--- config.mk ---
export PLATFORM = asap7
export DESIGN_NAME = halfband_dec_sym_flat
export DESIGN_NICKNAME = d
export VERILOG_FILES = /design/src/rtl/halfband_dec_sym_pkg.sv /design/src/rtl/halfband_dec_sym_if.sv /design/src/rtl/halfband_dec_sym.sv /design/src/flat_wrapper.sv
export SDC_FILE = /design/constraint.sdc
export NUM_CORES = 2
export LEC_CHECK = 0
export BUFFER_PORTS_ARGS = -buffer_cell BUFx2_ASAP7_75t_R
export CAP_MARGIN = 10
export CORE_UTILIZATION = 64
export CORNER = BC
export CTS_CLUSTER_DIAMETER = 20
export DETAILED_ROUTE_END_ITERATION = 6
export PLACE_DENSITY = 0.92
export SLEW_MARGIN = 15
export SYNTH_ARGS = -nofsm -noshare
export SYNTH_HDL_FRONTEND = slang
export SYNTH_SLANG_ARGS = --single-unit
--- constraint.sdc ---
# times in ps, capacitances in fF
create_clock -name sys_clk -period 1282 [get_ports sys_clk]
set_input_delay 384.6 -clock sys_clk [delete_from_list [all_inputs] [get_ports sys_clk]]
set_output_delay 384.6 -clock sys_clk [all_outputs]
set_load 5 [all_outputs]
--- src/rtl/halfband_dec_sym_pkg.sv ---
// Shared constants, coefficients and output rounding for the 2:1 halfband decimator.
package hb_dec_pkg;

  localparam int unsigned DW     = 18;
  localparam int unsigned CW     = 18;
  localparam int unsigned N_TAPS = 11;
  localparam int unsigned PW     = 19;
  localparam int unsigned MW     = 37;
  localparam int unsigned SW     = 39;
  localparam int unsigned NPAIR  = 3;
  localparam int unsigned CTR    = N_TAPS / 2;

  localparam logic signed [CW-1:0] C0 = 18'sd839;
  localparam logic signed [CW-1:0] C2 = -18'sd6488;
  localparam logic signed [CW-1:0] C4 = 18'sd38417;
  localparam logic signed [CW-1:0] C5 = 18'sd65536;

  // Coefficient for symmetric pair g, which combines taps 2g and N_TAPS-1-2g.
  localparam logic signed [CW-1:0] CPAIR [NPAIR] = '{C0, C2, C4};

  localparam logic signed [DW-1:0] YMAX = 18'sh1FFFF;
  localparam logic signed [DW-1:0] YMIN = 18'sh20000;

  function automatic logic signed [DW-1:0] sat_rnd_1s17(input logic signed [SW-1:0] s);
    logic signed [SW-1:0] r;
    r = (s + SW'(65536)) >>> 17;
    if (r > SW'(YMAX)) return YMAX;
    if (r < SW'(YMIN)) return YMIN;
    return DW'(r);
  endfunction

endpackage

--- src/rtl/halfband_dec_sym_if.sv ---
// Sample stream bundle: full-rate input with decimation strobe, decimated output.
interface halfband_dec_sym_if;

  logic                             sys_clk2_en;
  logic signed [hb_dec_pkg::DW-1:0] x_in;
  logic signed [hb_dec_pkg::DW-1:0] y;
  logic                             y_valid;

  modport master (output sys_clk2_en, x_in, input y, y_valid);
  modport slave  (input sys_clk2_en, x_in, output y, y_valid);

endinterface

--- src/rtl/halfband_dec_sym.sv ---
// 11-tap symmetric halfband 2:1 decimator: full-rate delay line, pre-add,
// multiply, sum and round/saturate stages, each advanced by its own valid tag.
module halfband_dec_sym
  import hb_dec_pkg::*;
(
  input  logic              sys_clk,
  input  logic              reset,
  halfband_dec_sym_if.slave bus
);

  logic signed [DW-1:0] d_q [N_TAPS];
  logic signed [DW-1:0] pc_q;
  logic signed [MW-1:0] mc_q;
  logic signed [SW-1:0] s_q;
  logic signed [SW-1:0] s_d;
  logic signed [DW-1:0] y_q;
  logic [2:0]           tag_q;
  logic                 valid_q;

  always_ff @(posedge sys_clk or posedge reset) begin
    if (reset) begin
      for (int unsigned k = 0; k < N_TAPS; k++) d_q[k] <= '0;
    end else begin
      d_q[0] <= bus.x_in;
      for (int unsigned k = 1; k < N_TAPS; k++) d_q[k] <= d_q[k-1];
    end
  end

  // Stages load only when their tag is set, so y reflects exactly the strobed state.
  for (genvar g = 0; g < NPAIR; g++) begin : g_pair
    logic signed [PW-1:0] p_q;
    logic signed [MW-1:0] m_q;

    always_ff @(posedge sys_clk or posedge reset) begin
      if (reset) begin
        p_q <= '0;
        m_q <= '0;
      end else begin
        if (bus.sys_clk2_en) p_q <= PW'(d_q[2*g]) + PW'(d_q[N_TAPS-1-2*g]);
        if (tag_q[0])        m_q <= MW'(p_q) * MW'(CPAIR[g]);
      end
    end
  end

  always_comb begin
    s_d = SW'(g_pair[0].m_q) + SW'(g_pair[1].m_q) + SW'(g_pair[2].m_q) + SW'(mc_q);
  end

  always_ff @(posedge sys_clk or posedge reset) begin
    if (reset) begin
      pc_q    <= '0;
      mc_q    <= '0;
      s_q     <= '0;
      y_q     <= '0;
      tag_q   <= '0;
      valid_q <= 1'b0;
    end else begin
      if (bus.sys_clk2_en) pc_q <= d_q[CTR];
      if (tag_q[0])        mc_q <= MW'(pc_q) * MW'(C5);
      if (tag_q[1])        s_q  <= s_d;
      if (tag_q[2])        y_q  <= sat_rnd_1s17(s_q);
      tag_q   <= {tag_q[1:0], bus.sys_clk2_en};
      valid_q <= tag_q[2];
    end
  end

  assign bus.y       = y_q;
  assign bus.y_valid = valid_q;

endmodule

--- src/flat_wrapper.sv ---
// flat-port wrapper written by rule: the top's interface ports become plain ports
module halfband_dec_sym_flat import hb_dec_pkg::*;
  (sys_clk, reset, bus_sys_clk2_en, bus_x_in, bus_y, bus_y_valid);
  halfband_dec_sym_if bus_i ();
  input  logic sys_clk;
  input  logic reset;
  input wire logic [$bits(bus_i.sys_clk2_en)-1:0] bus_sys_clk2_en;
  input wire logic [$bits(bus_i.x_in)-1:0] bus_x_in;
  output wire logic [$bits(bus_i.y)-1:0] bus_y;
  output wire logic [$bits(bus_i.y_valid)-1:0] bus_y_valid;
  assign bus_i.sys_clk2_en = bus_sys_clk2_en;
  assign bus_i.x_in = bus_x_in;
  assign bus_y = bus_i.y;
  assign bus_y_valid = bus_i.y_valid;
  halfband_dec_sym u_core (.sys_clk(sys_clk), .reset(reset), .bus(bus_i));
endmodule
==> impl_metrics.env <==
export IMPL_rsz0062_at_grt="no"
export IMPL_detail_route_antenna_nets=0
export IMPL_tritoncts_clock_tree="done"
export IMPL_critical_path_startpoint_type="flip-flop"
export IMPL_cts_buffers_inserted=24
export IMPL_vias_per_cell=7.32
export IMPL_setup_worst_path_end_class="flip-flop"
export IMPL_wl_per_cell_um=2.07
export IMPL_vias=31245
export IMPL_replace_congestion=0.591
export IMPL_mostFrequentLayoutCells="INVx1_ASAP7_75t_R, DFFASRHQNx1_ASAP7_75t_R, TIEHIx1_ASAP7_75t_R, XNOR2x2_ASAP7_75t_R, NAND2x1_ASAP7_75t_R"
export IMPL_residual_overflow_from_global_routing=0
export IMPL_boundaryPins=40
export IMPL_synth_top_area_share_pct=32.0
export IMPL_cts_htree_levels=1
export IMPL_worstPathRequired_ps=1345
export IMPL_max_clock_freq_ghz=1.42
export IMPL_fp_dieH_um=30.1
export IMPL_m4_length_mm=1.04
export IMPL_slew_headroom_pct=11.8
export IMPL_post_route_cells_drive_above_1_share_pct=33.5
export IMPL_detail_route_iter0_violations=890
export IMPL_post_cts_repair_setup_buffers=0
export IMPL_finalSetupViolCount=0
export IMPL_layout_commonest_cell="INVx1_ASAP7_75t_R"
export IMPL_totalNegativeSetupSlack_ps=0
export IMPL_grt_pass1_vias=28669
export IMPL_worst_r2r_cell_count=16
export IMPL_dpl_hpwl_mm=7.16
export IMPL_max_slew_worst_pin_slew_ps=282
export IMPL_synth_yosys_warnings=1
export IMPL_core_um2=781
export IMPL_outcome="complete, no violations"
export IMPL_grt_max_degree=123
export IMPL_grt_total_usage_pct=11.9
export IMPL_dr_wl_m3_mm=4.85
export IMPL_netlist_area_um2=506
export IMPL_clock_sinks=427
export IMPL_cts_path_max_buffers=3
export IMPL_path_max_fanout=24
export IMPL_critical_path_arrival_ps=765
export IMPL_number_of_hold_buffers_added_after_cts=0
export IMPL_synth_async_sr_flop_share_pct=100
export IMPL_antenna_cells=0
export IMPL_drtPass1Iterations=4
export IMPL_dieArea_um2=907
export IMPL_clock_latency_ps=83
export IMPL_route_final_wire_length_mm=8.84
export IMPL_cts_root_buffer="BUFx8_ASAP7_75t_R"
export IMPL_synthesis_instances=3631
export IMPL_cell_depth_of_the_worst_min_delay_path=1
export IMPL_routedLengthm2_mm=2.79
export IMPL_synth_area_leaders="DFFASRHQNx1_ASAP7_75t_R, FAx1_ASAP7_75t_R, XNOR2x2_ASAP7_75t_R"
export IMPL_cts_repair_resized=0
export IMPL_die_x_um=30.1
export IMPL_worst_setup_slack_for_register_to_register_paths_ps=580
export IMPL_final_number_of_hold_violating_endpoints=0
export IMPL_final_max_slew_violation_count=0
export IMPL_max_cap_viol_count=0
export IMPL_final_core_util_pct=68.7
export IMPL_finish_net_count=4267
export IMPL_area_delta_synth_final_pct=6.07
export IMPL_worstReg2RegEnd="u_core.g_pair[2].m_q[32]$_DFFE_PP0P_"
export IMPL_yosysSeqAreaShare_pct=32.0
export IMPL_drt_drc_violations_left=0
export IMPL_buffer_ports_inserted=39
export IMPL_min_period_over_period_pct=54.8
export IMPL_floorplan_rows=103
export IMPL_clock_skew_final_ps=12.4
export IMPL_synth_area_leader_cell="DFFASRHQNx1_ASAP7_75t_R"
export IMPL_avgSynthCellArea_um2=0.139
export IMPL_hold_path_origin="u_core.d_q[32]$_DFF_PP0_"
export IMPL_postSynthRegisterBits=427
export IMPL_post_synth_num_cell_types=50
export IMPL_starting_density_of_the_core_pct=64.8
export IMPL_grt_pass1_wl_mm=14.3
export IMPL_min_to="u_core.d_q[14]$_DFF_PP0_"
export IMPL_class_of_the_tightest_hold_or_removal_check="flip-flop to flip-flop"
export IMPL_worstReg2RegStart="u_core.g_pair[2].p_q[18]$_DFFE_PP0P_"
export IMPL_synth_main_ff_cell="DFFASRHQNx1_ASAP7_75t_R"
export IMPL_period_needed_ps=702
export IMPL_timing_hold_ws_ps=26.5
export IMPL_clk_pin_slew_ps=16
export IMPL_setup_cp_type="flip-flop to flip-flop"
==> cell usage after synthesis (46+ instances only) <==
cell,instances
BUFx2_ASAP7_75t_R,134
FAx1_ASAP7_75t_R,253
AND3x1_ASAP7_75t_R,71
OR2x2_ASAP7_75t_R,109
OA21x2_ASAP7_75t_R,235
AND2x2_ASAP7_75t_R,177
INVx1_ASAP7_75t_R,612
OAI21x1_ASAP7_75t_R,63
OA211x2_ASAP7_75t_R,46
MAJx2_ASAP7_75t_R,131
OR3x1_ASAP7_75t_R,73
XOR2x2_ASAP7_75t_R,191
DFFASRHQNx1_ASAP7_75t_R,427
AO21x1_ASAP7_75t_R,154
NOR2x1_ASAP7_75t_R,125
XNOR2x2_ASAP7_75t_R,302
NAND2x1_ASAP7_75t_R,266
==> routing by layer <==
| metal | up-vias | track usage (%) | part of all wire, % |
|---|---|---|---|
| M2 | 17915 | 27.9 | 32 |
| M5 | 2 | 1.37 | 1.7 |
| M7 | - | 0 | 0 |
| M4 | 89 | 1.68 | 12 |
| M6 | 0 | 0 | 0.011 |
| M3 | 1923 | 26.8 | 55 |
| M1 | 11316 | - | - |
==> worst max-delay path by stage <==
stage,from,end,slack [ps],depth (start not counted)
2_1_floorplan,reset,u_core.bus.y[0]$_DFFE_PP0P_,77,1
3_3_place_gp,u_core.g_pair[2].p_q[18]$_DFFE_PP0P_,u_core.g_pair[2].m_q[32]$_DFFE_PP0P_,599,16
3_5_place_dp,u_core.g_pair[2].p_q[18]$_DFFE_PP0P_,u_core.g_pair[2].m_q[32]$_DFFE_PP0P_,591,16
4_1_cts,u_core.g_pair[2].p_q[18]$_DFFE_PP0P_,u_core.g_pair[2].m_q[32]$_DFFE_PP0P_,586,16
5_1_grt,u_core.g_pair[2].p_q[18]$_DFFE_PP0P_,u_core.g_pair[2].m_q[32]$_DFFE_PP0P_,563,16
6_report,u_core.g_pair[2].p_q[18]$_DFFE_PP0P_,u_core.g_pair[2].m_q[32]$_DFFE_PP0P_,580,16
==> through the flow <==
| step | instances | instance area (um2) | worst slack [ps] |
|---|---|---|---|
| detailed placement | 4224 | 525 | 591 |
| CTS | 4268 | 536 | 586 |
| floorplan | 4057 | 524 | 77.2 |
| global route | 4269 | 537 | 563 |
| global placement | 4224 | 525 | 599 |
| finish | 4269 | 537 | 580 |
==> layout make-up <==
| cell class | instances | area [um2] |
|---|---|---|
| timing repair buffer | 48 | 4.16 |
| clock buffer | 29 | 8.05 |
| fill | 3425 | 244 |
| clock inverter | 15 | 3.00 |
| sequential | 427 | 162 |
| tie | 427 | 18.7 |
| inverter | 612 | 26.8 |
| tap | 258 | 7.52 |
| multi-input combinational | 2453 | 306 |
==> state kept, by name, indices dropped and copies added, names as in the netlist <==
name	count
u_core.bus.y	18
u_core.bus.y_valid	1
u_core.d_q	198
u_core.g_pair.m_q	93
u_core.g_pair.p_q	57
u_core.mc_q	18
u_core.pc_q	18
u_core.s_q	21
u_core.tag_q	3
==> cell families (layout without fill, tap and decap cells) <==
logic type,after synthesis,in the layout,synth area share (%)
adders and majority gates,384,384,13.6
buffers and inverters,750,704,7.41
DFF,427,427,32.0
xor gates and xnor gates,494,494,15.7
and+or+nand+nor,911,911,16.3
AOI/OAI and AO/OA,664,664,15.0
other,1,427,0.00865
==> critical path, cell delays in order (launching register included) <==
cell and delay [ps]:
DFFASRHQNx1_ASAP7_75t_R 107, INVx1_ASAP7_75t_R 114, XNOR2x2_ASAP7_75t_R 43, FAx1_ASAP7_75t_R 42, INVx1_ASAP7_75t_R 16, FAx1_ASAP7_75t_R 44, FAx1_ASAP7_75t_R 95, XOR2x2_ASAP7_75t_R 45
AND3x1_ASAP7_75t_R 19, AND3x1_ASAP7_75t_R 18, AO221x1_ASAP7_75t_R 24, MAJx2_ASAP7_75t_R 20, MAJx2_ASAP7_75t_R 20, MAJx2_ASAP7_75t_R 19, AO21x1_ASAP7_75t_R 15, XOR2x2_ASAP7_75t_R 24
AO21x1_ASAP7_75t_R 13
Power is not shown: default switching activity piles up to over one toggle a cycle in this logic, so the estimate is an artifact.
